==> src/rtl/demux_1x4_pipe_pkg.sv <==
// Shared lane count, select width and lane index constants for the 1:4 registered demux.
package demux_1x4_pipe_pkg;

    localparam int unsigned NUM_LANES = 4;
    localparam int unsigned SEL_W     = 2;

    localparam logic [SEL_W-1:0] LANE0 = SEL_W'(0);
    localparam logic [SEL_W-1:0] LANE1 = SEL_W'(1);
    localparam logic [SEL_W-1:0] LANE2 = SEL_W'(2);
    localparam logic [SEL_W-1:0] LANE3 = SEL_W'(3);

    // One-hot lane mask for a select value.
    function automatic logic [NUM_LANES-1:0] lane_onehot(input logic [SEL_W-1:0] sel);
        return NUM_LANES'(1) << sel;
    endfunction

endpackage

==> src/rtl/demux_lane_reg.sv <==
// One-entry valid/ready pipeline register; drain and refill on the same edge keep valid high.
module demux_lane_reg #(
    parameter int unsigned LEN = 8
) (
    input  logic           clk,
    input  logic           reset_n,
    input  logic           load,
    input  logic [LEN-1:0] d,
    output logic           valid,
    input  logic           ready,
    output logic [LEN-1:0] q,
    output logic           can_acc
);

    // Space is available when empty or when the held word leaves this cycle.
    assign can_acc = ~valid | ready;

    // Data only moves on load; a drain leaves the stale word behind with valid low.
    always_ff @(posedge clk or negedge reset_n) begin
        if (!reset_n) begin
            valid <= 1'b0;
            q     <= '0;
        end else if (load) begin
            valid <= 1'b1;
            q     <= d;
        end else if (ready) begin
            valid <= 1'b0;
        end
    end

endmodule

==> src/rtl/demux_1x4_pipe.sv <==
// Registered 1:4 demultiplexer with per-lane valid/ready and 1-cycle latency.
// Define DEMUX_BCAST_EN to add the in_bcast port (load one word into all four lanes).
module demux_1x4_pipe
    import demux_1x4_pipe_pkg::*;
#(
    parameter int unsigned LEN = 8
) (
    input  logic                 clk,
    input  logic                 reset_n,
    input  logic                 in_valid,
    output logic                 in_ready,
    input  logic [SEL_W-1:0]     in_sel,
    input  logic [LEN-1:0]       in_data,
    output logic [NUM_LANES-1:0] out_valid,
    input  logic [NUM_LANES-1:0] out_ready,
    output logic [LEN-1:0]       out0,
    output logic [LEN-1:0]       out1,
    output logic [LEN-1:0]       out2,
    output logic [LEN-1:0]       out3
`ifdef DEMUX_BCAST_EN
    ,
    input  logic                 in_bcast
`endif
);

    logic [NUM_LANES-1:0] can_acc;
    logic [NUM_LANES-1:0] sel_mask;
    logic [NUM_LANES-1:0] load;
    logic [LEN-1:0]       lane_q [NUM_LANES];
    logic                 bcast;

`ifdef DEMUX_BCAST_EN
    assign bcast = in_bcast;
`else
    assign bcast = 1'b0;
`endif

    // in_ready depends only on select, lane state and consumer ready, never on in_valid.
    always_comb begin
        sel_mask = lane_onehot(in_sel);
        in_ready = can_acc[in_sel];
        if (bcast) begin
            sel_mask = '1;
            in_ready = &can_acc;
        end
        load = {NUM_LANES{in_valid & in_ready}} & sel_mask;
    end

    for (genvar i = 0; i < NUM_LANES; i++) begin : g_lane
        demux_lane_reg #(
            .LEN(LEN)
        ) u_lane (
            .clk    (clk),
            .reset_n(reset_n),
            .load   (load[i]),
            .d      (in_data),
            .valid  (out_valid[i]),
            .ready  (out_ready[i]),
            .q      (lane_q[i]),
            .can_acc(can_acc[i])
        );
    end

    assign out0 = lane_q[LANE0];
    assign out1 = lane_q[LANE1];
    assign out2 = lane_q[LANE2];
    assign out3 = lane_q[LANE3];

endmodule

==> config.mk <==
export PLATFORM = ihp-sg13g2
export DESIGN_NAME = demux_1x4_pipe
export DESIGN_NICKNAME = d
export VERILOG_FILES = /design/src/rtl/demux_1x4_pipe_pkg.sv /design/src/rtl/demux_lane_reg.sv /design/src/rtl/demux_1x4_pipe.sv
export SDC_FILE = /design/constraint.sdc
export NUM_CORES = 1
export LEC_CHECK = 0
export BUFFER_PORTS_ARGS = -buffer_cell sg13g2_buf_4
export CAP_MARGIN = 10
export CORE_MARGIN = 35
export CORE_UTILIZATION = 30
export DETAILED_ROUTE_END_ITERATION = 12
export GPL_TIMING_DRIVEN = 0
export PLACE_DENSITY = 0.58
export SYNTH_ARGS = -nofsm -noshare
export SYNTH_HDL_FRONTEND = slang
export SYNTH_HIERARCHICAL = 1
export SYNTH_SLANG_ARGS = --single-unit
==> constraint.sdc <==
create_clock -name clk -period 0.9 [get_ports clk]
set_input_delay 0 -clock clk [delete_from_list [all_inputs] [get_ports clk]]
set_output_delay 0 -clock clk [all_outputs]
set_load 0.02 [all_outputs]
======== Word-level counts from Yosys, hierarchy flattened ========
Index checks and enable logic that the tools add are counted.
operators by class
  reductions and logical operators ........ 4
  add/subtract/negate cells ............... 0
  $lt $le $gt $ge ......................... 1
  divide/modulo/power cells ............... 0
  $mul .................................... 0
  mux-type cells .......................... 10
  shift operators ......................... 1
  bitwise operators ....................... 10
  eq/ne operators ......................... 0
operators by type and width
  cell                 number
  $mux 1               9
  $reduce_bool 2->1    4
  $and 4x4->4          1
  $not 1->1            4
  $or 1x1->1           4
  $shl 1x2->4 const A  1
  $lt 2x3->1 const B   1
  $bmux 1 s2           1
  $and 1x1->1          1
storage, ports and cells
  memory bits (writable) .................. 0
  logic and storage cells ................. 34
  memory bits (read-only) ................. 0
  output and inout bits ................... 37
  latch bits .............................. 0
  flip-flop bits (word level) ............. 36
  bits of input ports ..................... 17
  memories kept ........................... 0

======== Logic depth before layout (Yosys ltp) ========
Gate-level depths: netlist of run 1.
  depth after elaboration ................. 7
  mapped depth ............................ 5
  gate-level depth less buffers ........... 4

======== Cells and area by module ========
The synthesis of run 1 kept the hierarchy.
by module, submodules not included
  module          sequential area each (um2)  times used  area each (um2)  cells each
  demux_lane_reg  440.9                       4           649.6            20
  demux_1x4_pipe  0.0                         1           114.3            9

======== Worst setup path after synthesis of run 1 ========
OpenSTA, ideal clock, no wires.
  path kind ............................... register to register
  from .................................... reg g_lane[0].u_lane.valid
  to ...................................... reg g_lane[0].u_lane.q[0]
  data arrival time ....................... 0.819 ns
  data required time ...................... 0.778 ns
  library setup time ...................... 0.122 ns
  stages on the path, launching flop included .. 6
  clock period less this slack ............ 0.941 ns
  path slack .............................. -0.041 ns
  buffers on the path ..................... 1
  path through ............................ dfrbpq_1 > nand2b_1 > inv_1 > nor3_1 > buf_16 > mux2_1
on the way
  longest elaborated chain between the ends .. 6
RTL lines
  what                          line                  text
  from (decl)                   demux_lane_reg.sv:9   output logic valid,
  from (signal assigned)        demux_lane_reg.sv:21  valid <= 1'b0;
  from (signal assigned)        demux_lane_reg.sv:24  valid <= 1'b1;
  from (signal assigned)        demux_lane_reg.sv:27  valid <= 1'b0;
  $not 1->1                     demux_lane_reg.sv:16  assign can_acc = ~valid | ready;
  $or 1x1->1                    demux_lane_reg.sv:16
  net can_acc[0]                demux_1x4_pipe.sv:26  logic [NUM_LANES-1:0] can_acc;
  $bmux 1 s2                    demux_1x4_pipe.sv:41  in_ready = can_acc[in_sel];
  $mux 1 (implied by the code)  demux_1x4_pipe.sv:41
  $and 1x1->1                   demux_1x4_pipe.sv:46  load = {NUM_LANES{in_valid & in_ready}} & sel_mask;
  $and 4x4->4                   demux_1x4_pipe.sv:46
  net load[0]                   demux_1x4_pipe.sv:28  logic [NUM_LANES-1:0] load;
  to (signal assigned)          demux_lane_reg.sv:22  q <= '0;
  to (signal assigned)          demux_lane_reg.sv:25  q <= d;
  to (decl)                     demux_lane_reg.sv:11  output logic [LEN-1:0] q,
The timed path passes the listed nets, and every way through them passes these cells. The select of a mux whose other input is x is not followed.
A chain may end at the register's enable or synchronous reset.

======== Final worst setup path of run 1 ========
  from .................................... reg g_lane[1].u_lane.valid
  to ...................................... reg g_lane[1].u_lane.q[7]
on the way
  longest elaborated chain between the ends .. 6
RTL lines
  what                          line
  from (decl)                   demux_lane_reg.sv:9
  from (signal assigned)        demux_lane_reg.sv:21
  from (signal assigned)        demux_lane_reg.sv:24
  from (signal assigned)        demux_lane_reg.sv:27
  $not 1->1                     demux_lane_reg.sv:16
  $or 1x1->1                    demux_lane_reg.sv:16
  net can_acc[1]                demux_1x4_pipe.sv:26
  $bmux 1 s2                    demux_1x4_pipe.sv:41
  $mux 1 (implied by the code)  demux_1x4_pipe.sv:41
  $and 1x1->1                   demux_1x4_pipe.sv:46
  $and 4x4->4                   demux_1x4_pipe.sv:46
  net load[1]                   demux_1x4_pipe.sv:28
  to (signal assigned)          demux_lane_reg.sv:22
  to (signal assigned)          demux_lane_reg.sv:25
  to (decl)                     demux_lane_reg.sv:11
The timed path passes the listed nets, and every way through them passes these cells. The select of a mux whose other input is x is not followed.

==> results.rst, run 1 <==
.. list-table::
   :header-rows: 1

   * - Metric
     - Value
   * - I/O pin count
     - 54
   * - Area fraction in compound gates after synthesis
     - 0%
   * - Detailed Route WL
     - 6800 um
   * - Final clock period utilization by the worst path
     - 94.3%
   * - Type of the worst setup path
     - reg -> reg
   * - Violation count after the first detailed-route iteration
     - 59
   * - Routability-driven placement congestion ratio
     - 0.531
   * - PwrDens
     - 1130 nW/um^2
   * - Post-layout net count
     - 197
   * - Setup repair after global routing missed its margin
     - false
   * - Cell area after synthesis
     - 2710 sq um
   * - Well-Tap Cells
     - 0
   * - Number of iterations in the first detailed-routing pass
     - 2
   * - Wire length of the first global-routing pass
     - 9430 um
   * - Total die area
     - 27300 sq um
   * - Number of max-fanout violations in the final report
     - 0
   * - Global route overflow
     - 0
   * - Clock net sink count
     - 36
   * - Share of post-route cells with drive strength above 1
     - 40.7%
   * - ANT nets after route
     - 0
   * - CTS clock-pin slew for the worst setup and hold paths
     - 0.04 ns
   * - Post-detailed-placement half-perimeter wirelength
     - 5440 um
   * - DRC errors left
     - 0
   * - Post-route insts no fill
     - 182
   * - Effective utilization at floorplan
     - 31.5%
   * - Dominant combinational cell family by area after synthesis
     - multiplexers
   * - Die extent in y
     - 165 um
   * - Max-slew headroom
     - 91.0%
   * - Final-layout fill cell count
     - 510
   * - Aggregate global-route resource usage
     - 3.45%
   * - Vias after detailed routing
     - 966
   * - Number of storage elements in the synthesis netlist
     - 36
   * - Number of distinct library cell variants in the gate-level netlist after synthesis
     - 8
   * - Largest net degree at the start of global routing
     - 9
   * - Crit path DAT
     - 0.96 ns
   * - Vias/cell
     - 5.31
   * - Transition time of the tightest slew-check pin
     - 0.225 ns
   * - Setup slack of the worst register-to-register path
     - 0.05 ns
   * - Number of violations of the max-capacitance limit
     - 0
   * - Via count of the first global-routing pass
     - 1121
   * - Required time of the critical path
     - 1.01 ns
   * - Clock tree from TritonCTS
     - done
   * - Maximum buffer depth of the clock tree
     - 2
   * - Clock period minus worst slack
     - 0.849 ns
   * - Slew Limit Fails
     - 0
   * - Worst-path maximum fanout
     - 8
   * - Die span in x
     - 165 um
   * - Placed Cells
     - 152
   * - Synth Net Count
     - 106
   * - Critical path capture point type
     - register
   * - Layout-stage area growth over the synthesis result
     - 41.6%
   * - Peak supply drop
     - 0.0113 V
   * - Hold Fails Final Rpt
     - 0
   * - Status
     - finished clean
   * - Clock network latency to the later pin of the worst-skew pair
     - 0.22 ns
   * - CTS Root Buffer Type
     - sg13g2_buf_4
   * - Antenna Cells
     - 0
   * - Core area
     - 8620 sq um
   * - Cells after synthesis
     - 89
   * - Worst clock skew
     - 0.00198 ns
   * - Multiplexer fraction of the synthesized cell area
     - 22.8%
   * - Depth of the CTS H-tree
     - 3
   * - Row count
     - 24
   * - Synth Area per Inst
     - 30.5 sq um
   * - Detail-routed net length per standard cell
     - 37.4 um
   * - Post-synthesis share of cell area spent on and, or, nand and nor gates
     - 4.88%
   * - Port Buf Inserts
     - 53
   * - Worst setup SP type
     - register
   * - Worst hold margin
     - 0.0192 ns
   * - Synth Warn #
     - 7
   * - Setup Viol. Count Final
     - 0
   * - CTS buffer count
     - 9
   * - Sequential fraction of the synthesis area
     - 65.0%
   * - Number of antenna violations at the first check in global routing
     - 0
   * - Leakage component of the power
     - 330 nW
   * - Maximum achievable frequency
     - 1.18 GHz
   * - Hold WC Path Type
     - in -> reg
   * - Xor/xnor cell area share of the yosys netlist
     - 0%
## cell usage after synthesis (all sizes together)
cell type / n / share of area [%]
and4: 2 / 1.2
nor3: 2 / 0.67
mux2: 32 / 21
mux4: 1 / 1.4
inv: 3 / 0.60
nand2b: 9 / 3.0
dfrbpq: 36 / 65
buf: 4 / 6.7
## sequential cells by signal (all words and copies together), names as in the netlist
signal and cells:
g_lane.u_lane/q 32, g_lane.u_lane/valid 4
## worst max-delay path: stages (launching register included)
cell,delay [ns]
sg13g2_dfrbpq_1,0.19
sg13g2_nand2b_1,0.08
sg13g2_inv_1,0.05
sg13g2_nor3_2,0.13
sg13g2_buf_8,0.13
sg13g2_mux2_1,0.16
## kinds of logic after synthesis
family / after synthesis
buffers and inverters: 7
multiplexers: 33
flip-flops: 36
AND/OR/NAND/NOR: 13
## repair_timing
action / 4_1_cts / 5_1_grt
pin swaps: 4 / 1
setup endpoints to repair: 34 / 20
endpoints found under the hold margin: 32 / 0
resized for setup: 14 / 4
hold buffers: 8 / 0
setup buffers: 12 / 3
## layout by cell type (no fill, tap or decap)
cell type / count
sg13g2_and4_2: 2
sg13g2_buf_1: 18
sg13g2_buf_2: 1
sg13g2_buf_4: 62
sg13g2_buf_8: 4
sg13g2_dfrbpq_1: 35
sg13g2_dfrbpq_2: 1
sg13g2_dlygate4sd3_1: 8
sg13g2_inv_1: 6
sg13g2_inv_2: 1
sg13g2_mux2_1: 32
sg13g2_mux4_1: 1
sg13g2_nand2b_1: 8
sg13g2_nand2b_2: 1
sg13g2_nor3_2: 2
## where the power goes
part,internal [mW],total (mW),switching [mW]
Clock,0.379,0.759,0.379
Combinational,0.526,0.926,0.400
Sequential,2.53,2.65,0.118
## worst paths after layout
| check | start | to | cells past startpoint |
|---|---|---|---|
| max | g_lane[1].u_lane/valid$_DFFE_PN0P_ | g_lane[1].u_lane/q[7]$_DFFE_PN0P_ | 5 |
| min | out_ready[0] | g_lane[0].u_lane/valid$_DFFE_PN0P_ | 3 |
| max reg2reg | g_lane[1].u_lane/valid$_DFFE_PN0P_ | g_lane[1].u_lane/q[7]$_DFFE_PN0P_ | 5 |
| min reg2reg | g_lane[0].u_lane/q[1]$_DFFE_PN0P_ | g_lane[0].u_lane/q[1]$_DFFE_PN0P_ | 1 |
| max in group asynchronous | reset_n | g_lane[0].u_lane/q[0]$_DFFE_PN0P_ | 3 |
| min in group asynchronous | reset_n | g_lane[3].u_lane/q[5]$_DFFE_PN0P_ | 2 |
## layer usage
metal | up-vias | GRT usage [%] | wire length (um)
Metal5 | - | 0 | 0
Metal4 | 0 | 0 | 2
Metal3 | 2 | 5.74 | 3100
Metal2 | 434 | 8.34 | 3700
Metal1 | 530 | - | -
## area by class of cell
class | instances | area (sq um) | area share (%)
clock buffer | 9 | 131 | 3.40
clock inverter | 4 | 21.8 | 0.567
inverter | 3 | 18.1 | 0.472
multi-input combinational | 46 | 771 | 20.1
sequential | 36 | 1770 | 46.0
timing repair buffer | 84 | 1130 | 29.5
## per-stage QoR
step	setup TNS (ns)	area, sq um	setup slack (ns)	util (%)	total power [mW]
floorplan	-0.650	2710	-0.0406	-	3.04
global placement	-0.633	3480	-0.0438	40.4	3.57
detailed placement	-8.89	3550	-0.354	41.2	3.61
CTS	0	3910	0.00589	45.4	4.40
global route	0	3840	0.000649	44.5	4.51
finish	0	3840	0.0509	44.5	4.34
(Power assumes the default switching activity.)
==> inputs of run 2 (changes only) <==
--- a/config.mk
+++ b/config.mk
@@ -6,8 +6,8 @@
 export NUM_CORES = 1
 export LEC_CHECK = 0
 export BUFFER_PORTS_ARGS = -buffer_cell sg13g2_buf_4
-export CAP_MARGIN = 10
-export CORE_MARGIN = 35
+export CAP_MARGIN = 20
+export CORE_MARGIN = 20
 export CORE_UTILIZATION = 30
 export DETAILED_ROUTE_END_ITERATION = 12
 export GPL_TIMING_DRIVEN = 0
==> constraint.sdc (replaced) <==
create_clock -name clk -period 0.9 [get_ports clk]
set_input_delay 0 -clock clk [delete_from_list [all_inputs] [get_ports clk]]
set_output_delay 0 -clock clk [all_outputs]
set_load 0.01 [all_outputs]
==> results.rst, run 2 (synthesized netlist as in run 1, its figures left out) <==
.. list-table::
   :header-rows: 1

   * - Metric
     - Value
   * - Core area
     - 8580 sq um
   * - Setup Viol. Count Final
     - 0
   * - Number of violations of the max-capacitance limit
     - 0
   * - Area occupied by multi-input gates
     - 771 sq um
   * - Clock net sink count
     - 36
   * - Slowest library cell on the worst path
     - sg13g2_dfrbpq_1
   * - Count of cell instances traversed by the critical path
     - 4
   * - Global route overflow
     - 0
   * - Largest register by flop count
     - g_lane.u_lane/q
   * - Hold Fails Final Rpt
     - 0
   * - Number of antenna violations at the first check in global routing
     - 0
   * - Number of max-fanout violations in the final report
     - 0
   * - Crit path buf inv count
     - 2
   * - Number of flip-flops under the largest register name
     - 32
   * - Via count of the first global-routing pass
     - 1163
   * - ANT nets after route
     - 0
   * - Post-layout total power
     - 4.20 mW
   * - Instance count along the most critical hold path
     - 3
   * - Crit path DAT
     - 0.87 ns
   * - DRC errors left
     - 0
   * - Storage element area
     - 1770 sq um
   * - Top cell family by delay on the critical path
     - flip-flops
   * - Detailed Route WL
     - 6070 um
   * - Share of post-route cells with drive strength above 1
     - 41.7%
   * - Slew Limit Fails
     - 0
   * - Clock period minus worst slack
     - 0.867 ns
   * - Maximum achievable frequency
     - 1.15 GHz
   * - Most common cell after layout, fill and taps aside
     - sg13g2_buf_4
   * - Clock network latency to the later pin of the worst-skew pair
     - 0.22 ns
   * - Vias/cell
     - 5.54
   * - Required time of the critical path
     - 0.90 ns
   * - Peak supply drop
     - 0.00645 V
   * - Post-layout net count
     - 195
   * - Worst setup SP type
     - register
   * - Worst clock skew
     - 0.00272 ns
   * - CTS clock-pin slew for the worst setup and hold paths
     - 0.04 ns
   * - Antenna Cells
     - 0
   * - Number of cells on the worst reg-to-reg path
     - 4
   * - Status
     - finished clean
   * - CTS buffer count
     - 9
   * - Die span in x
     - 135 um
   * - Die extent in y
     - 135 um
   * - Leakage component of the power
     - 326 nW
   * - Aggregate global-route resource usage
     - 4.90%
   * - PwrDens
     - 1090 nW/um^2
   * - Final non-filler cell area
     - 3850 sq um
   * - Final-layout fill cell count
     - 506
   * - Violation count after the first detailed-route iteration
     - 30
   * - Setup repair after global routing missed its margin
     - true
   * - Largest net degree at the start of global routing
     - 9
   * - Ordered cell list for the critical path
     - nand2b_1 > buf_1 > mux4_1 > buf_4
   * - Port Buf Inserts
     - 53
   * - Total die area
     - 18200 sq um
   * - Final clock period utilization by the worst path
     - 96.4%
   * - Maximum buffer depth of the clock tree
     - 2
   * - Vias after detailed routing
     - 997
   * - Max-slew headroom
     - 90.3%
   * - Largest registers
     - g_lane.u_lane/q x32, g_lane.u_lane/valid x4
   * - Critical path capture point type
     - output pin
   * - Layout-stage area growth over the synthesis result
     - 41.9%
   * - Routability-driven placement congestion ratio
     - 0.526
   * - Row count
     - 24
   * - Placed Cells
     - 152
   * - CTS Root Buffer Type
     - sg13g2_buf_4
   * - Detail-routed net length per standard cell
     - 33.7 um
   * - Well-Tap Cells
     - 0
   * - Post-route insts no fill
     - 180
   * - Transition time of the tightest slew-check pin
     - 0.244 ns
   * - Post-DP Area
     - 3550 sq um
   * - Number of iterations in the first detailed-routing pass
     - 4
   * - Most used cells in the layout excluding fill and tap cells
     - 62 x sg13g2_buf_4, 35 x sg13g2_dfrbpq_1, 32 x sg13g2_mux2_1
   * - Effective utilization at floorplan
     - 31.6%
   * - Post-detailed-placement half-perimeter wirelength
     - 4540 um
   * - Type of the worst setup path
     - reg -> out
   * - Worst-path maximum fanout
     - 3
   * - Hold WC Path Type
     - in -> reg
   * - Clock tree from TritonCTS
     - done
   * - Wire length of the first global-routing pass
     - 8850 um
   * - Depth of the CTS H-tree
     - 3
   * - Highest cell delay on the worst timing path
     - 0.19 ns
   * - I/O pin count
     - 54
run 2: cell count changes in the layout (fill, tap and decap cells not counted), sizes merged:
cell / change
buf: -2
run 2: worst paths after layout:
path	start	end	slack [ns]
worst min register to register	g_lane[0].u_lane/q[7]$_DFFE_PN0P_	g_lane[0].u_lane/q[7]$_DFFE_PN0P_	0.32
worst min-delay path	out_ready[0]	g_lane[0].u_lane/valid$_DFFE_PN0P_	0.01
min in group asynchronous	reset_n	g_lane[3].u_lane/q[4]$_DFFE_PN0P_	0.07
max in group asynchronous	reset_n	g_lane[1].u_lane/q[6]$_DFFE_PN0P_	0.24
worst max register to register	g_lane[3].u_lane/valid$_DFFE_PN0P_	g_lane[3].u_lane/q[2]$_DFFE_PN0P_	0.07
worst max-delay path	g_lane[3].u_lane/valid$_DFFE_PN0P_	in_ready	0.03
run 2: timing repair:
action / 4_1_cts / 5_1_grt
endpoints found under the hold margin: 32 / 0
endpoints found under the setup margin: 34 / 24
resized for setup: 14 / 6
pin swaps: 4 / 2
setup buffers: 7 / 4
hold buffers: 8 / 0
run 2: power breakdown:
part	internal, mW	switching (mW)
Clock	0.379	0.370
Combinational	0.525	0.275
Sequential	2.53	0.118
Total	3.44	0.763
run 2: worst reg2reg max path: cells and delay by family (launching register included):
kind          cells  stage delay, ns
flops             1            0.18
simple gates      2            0.27
buf+inv           1            0.11
mux               1            0.16
run 2: area by class of cell:
| class | instances | share of cell area, % |
|---|---|---|
| Clock inverter | 4 | 0.566 |
| Sequential cell | 36 | 45.9 |
| Multi-Input combinational cell | 46 | 20.0 |
| Clock buffer | 9 | 3.39 |
| Timing Repair Buffer | 82 | 29.7 |
| Inverter | 3 | 0.471 |
run 2: layer usage:
metal	wire (um)	vias to the layer above	GRT usage, %
Metal3	2590	6	7.49
Metal1	-	519	-
Metal2	3420	472	12.7
Metal4	57	0	0
Metal5	0	-	0
run 2: per-stage QoR:
step / worst slack (ns) / utilization, % / TNS (ns) / hold WS (ns)
final: 0.0326 / 44.9 / 0 / 0.0140
after global routing: -0.0268 / 44.9 / -0.0268 / 0.00793
after CTS: -0.000275 / 45.7 / -0.000275 / 0.0119
after detailed placement: -0.386 / 41.4 / -9.25 / 0.206
after global placement: -0.0384 / 40.6 / -0.484 / 0.204
after floorplan: -0.00229 / - / -0.0365 / 0.0958
==> inputs of run 3 (changes only) <==
--- a/config.mk
+++ b/config.mk
@@ -11,7 +11,7 @@
 export CORE_UTILIZATION = 30
 export DETAILED_ROUTE_END_ITERATION = 12
 export GPL_TIMING_DRIVEN = 0
-export PLACE_DENSITY = 0.58
+export PLACE_DENSITY = 0.56
 export SYNTH_ARGS = -nofsm -noshare
 export SYNTH_HDL_FRONTEND = slang
 export SYNTH_HIERARCHICAL = 1
==> constraint.sdc (replaced) <==
create_clock -name clk -period 0.8 [get_ports clk]
set_input_delay 0 -clock clk [delete_from_list [all_inputs] [get_ports clk]]
set_output_delay 0 -clock clk [all_outputs]
set_load 0.005 [all_outputs]
==> results.rst, run 3 (synthesized netlist as in run 1, its figures left out) <==
.. list-table::
   :header-rows: 1

   * - Metric
     - Value
   * - CTS clock-pin slew for the worst setup and hold paths
     - 0.04 ns
   * - Critical register-to-register path startpoint
     - g_lane[2].u_lane/valid$_DFFE_PN0P_
   * - Critical path destination
     - g_lane[2].u_lane/q[5]$_DFFE_PN0P_
   * - Slew Limit Fails
     - 0
   * - Clock network latency to the later pin of the worst-skew pair
     - 0.23 ns
   * - Post-layout total power
     - 4.70 mW
   * - Violation count after the first detailed-route iteration
     - 37
   * - PwrDens
     - 1170 nW/um^2
   * - Number of antenna violations at the first check in global routing
     - 0
   * - Layout-stage area growth over the synthesis result
     - 47.8%
   * - Setup slack of the worst register-to-register path
     - -0.06 ns
   * - Critical path capture point type
     - register
   * - Row count
     - 24
   * - Maximum achievable frequency
     - 1.16 GHz
   * - Port Buf Inserts
     - 53
   * - Metal4 routed wirelength
     - 8 um
   * - Number of violations of the max-capacitance limit
     - 0
   * - Depth of the CTS H-tree
     - 3
   * - Setup Viol. Count Final
     - 19
   * - Final clock period utilization by the worst path
     - 108%
   * - Required time of the critical path
     - 0.91 ns
   * - Number of flip-flops under the largest register name
     - 32
   * - Peak supply drop
     - 0.0113 V
   * - Detailed Route WL
     - 6150 um
   * - Maximum buffer depth of the clock tree
     - 2
   * - Clock tree from TritonCTS
     - done
   * - Largest registers
     - g_lane.u_lane/q x32, g_lane.u_lane/valid x4
   * - Effective utilization at floorplan
     - 31.6%
   * - Post-route worst setup slack
     - -0.0631 ns
   * - Global route overflow
     - 0
   * - Wire length of the first global-routing pass
     - 8910 um
   * - Detail-routed net length per standard cell
     - 32.4 um
   * - Type of the worst setup path
     - reg -> reg
   * - Aggregate global-route resource usage
     - 4.93%
   * - Final non-filler cell area
     - 4010 sq um
   * - Largest net degree at the start of global routing
     - 9
   * - Clock period minus worst slack
     - 0.863 ns
   * - Worst-path maximum fanout
     - 8
   * - Hold Fails Final Rpt
     - 0
   * - Largest register by flop count
     - g_lane.u_lane/q
   * - Antenna Cells
     - 0
   * - Max-slew headroom
     - 90.7%
   * - Crit path DAT
     - 0.97 ns
   * - Placed Cells
     - 152
   * - Final Core Density
     - 46.7%
   * - Transition time of the tightest slew-check pin
     - 0.232 ns
   * - Final-layout fill cell count
     - 488
   * - Vias after detailed routing
     - 1027
   * - Status
     - finished with violations
   * - Via count of the first global-routing pass
     - 1134
   * - Number of max-fanout violations in the final report
     - 0
   * - Worst r2r dst
     - g_lane[2].u_lane/q[5]$_DFFE_PN0P_
   * - Worst setup SP type
     - register
   * - Area occupied by multi-input gates
     - 777 sq um
   * - Die span in x
     - 135 um
   * - Share of post-route cells with drive strength above 1
     - 42.1%
   * - Startpoint of the most critical setup path
     - g_lane[2].u_lane/valid$_DFFE_PN0P_
   * - Hold WC Path Type
     - in -> reg
   * - Violated checks
     - setup timing
   * - Post-route insts no fill
     - 190
   * - Setup Slack @ Placement
     - -0.481 ns
   * - Number of iterations in the first detailed-routing pass
     - 4
   * - Post-layout net count
     - 205
   * - Setup total negative slack
     - -0.862 ns
   * - I/O pin count
     - 54
   * - Leakage component of the power
     - 323 nW
   * - Setup repair after global routing missed its margin
     - true
   * - DRC errors left
     - 0
   * - Vias/cell
     - 5.41
   * - Number of cells on the worst reg-to-reg path
     - 5
   * - Clock net sink count
     - 36
   * - Post-detailed-placement half-perimeter wirelength
     - 4600 um
   * - Core area
     - 8580 sq um
   * - CTS buffer count
     - 9
   * - Total die area
     - 18200 sq um
   * - Wire length the detailed router placed on Metal2
     - 3500 um
   * - Die extent in y
     - 135 um
   * - Most common cell after layout, fill and taps aside
     - sg13g2_buf_4
   * - CTS Root Buffer Type
     - sg13g2_buf_4
   * - Most used cells in the layout excluding fill and tap cells
     - 62 x sg13g2_buf_4, 34 x sg13g2_dfrbpq_1, 32 x sg13g2_mux2_1
   * - ANT nets after route
     - 0
   * - Metal3 Routed Length
     - 2640 um
   * - Worst clock skew
     - 0.00303 ns
   * - Worst hold margin
     - 0.0133 ns
   * - Routability-driven placement congestion ratio
     - 0.509
   * - Storage element area
     - 1770 sq um
   * - Post-DP Area
     - 3550 sq um
   * - Well-Tap Cells
     - 0
run 3: cell count changes in the layout (fill, tap and decap cells not counted), sizes merged:
cell / delta
buf: +10
run 3: where the power goes:
group          switching, mW  internal, mW
clock                  0.426         0.427
combinational          0.248         0.611
sequential             0.133          2.85
run 3: how the worst min path moves through the flow:
stage / to / start / cells after the start
final: g_lane[1].u_lane/valid$_DFFE_PN0P_ / out_ready[1] / 3
after global routing: g_lane[1].u_lane/valid$_DFFE_PN0P_ / out_ready[1] / 3
after CTS: g_lane[1].u_lane/valid$_DFFE_PN0P_ / out_ready[1] / 3
after detailed placement: g_lane[0].u_lane/q[7]$_DFFE_PN0P_ / in_data[7] / 2
after global placement: g_lane[3].u_lane/q[6]$_DFFE_PN0P_ / in_data[6] / 2
after floorplan: in_ready / in_sel[0] / 1
run 3: repair_timing:
item | CTS | global route
endpoints found under the setup margin | 37 | 35
hold buffers | 8 | 0
setup buffers | 15 | 5
pin swaps | 4 | 1
endpoints found under the hold margin | 33 | 0
resized for setup | 17 | 9
run 3: final cells by class:
| cell class | instances | area share (%) |
|---|---|---|
| inverters | 3 | 0.498 |
| clock buffers | 9 | 3.26 |
| plain buffers | 1 | 1.13 |
| flip-flops and latches | 36 | 44.1 |
| repair buffers | 91 | 31.1 |
| clock inverters | 4 | 0.543 |
| multi-input cells | 46 | 19.4 |
run 3: worst max-delay path: stages, from the launching register on:
cell and delay, ns:
sg13g2_dfrbpq_1 0.18, sg13g2_nand2b_1 0.05, sg13g2_buf_1 0.08, sg13g2_and4_2 0.18, sg13g2_buf_8 0.10, sg13g2_mux2_1 0.16
run 3: routing by layer:
| layer | up-vias | global-route usage (%) | share of wire [%] |
|---|---|---|---|
| Metal2 | 482 | 13.0 | 57 |
| Metal4 | 0 | 0 | 0.13 |
| Metal3 | 4 | 7.45 | 43 |
| Metal1 | 541 | - | - |
| Metal5 | - | 0 | 0 |
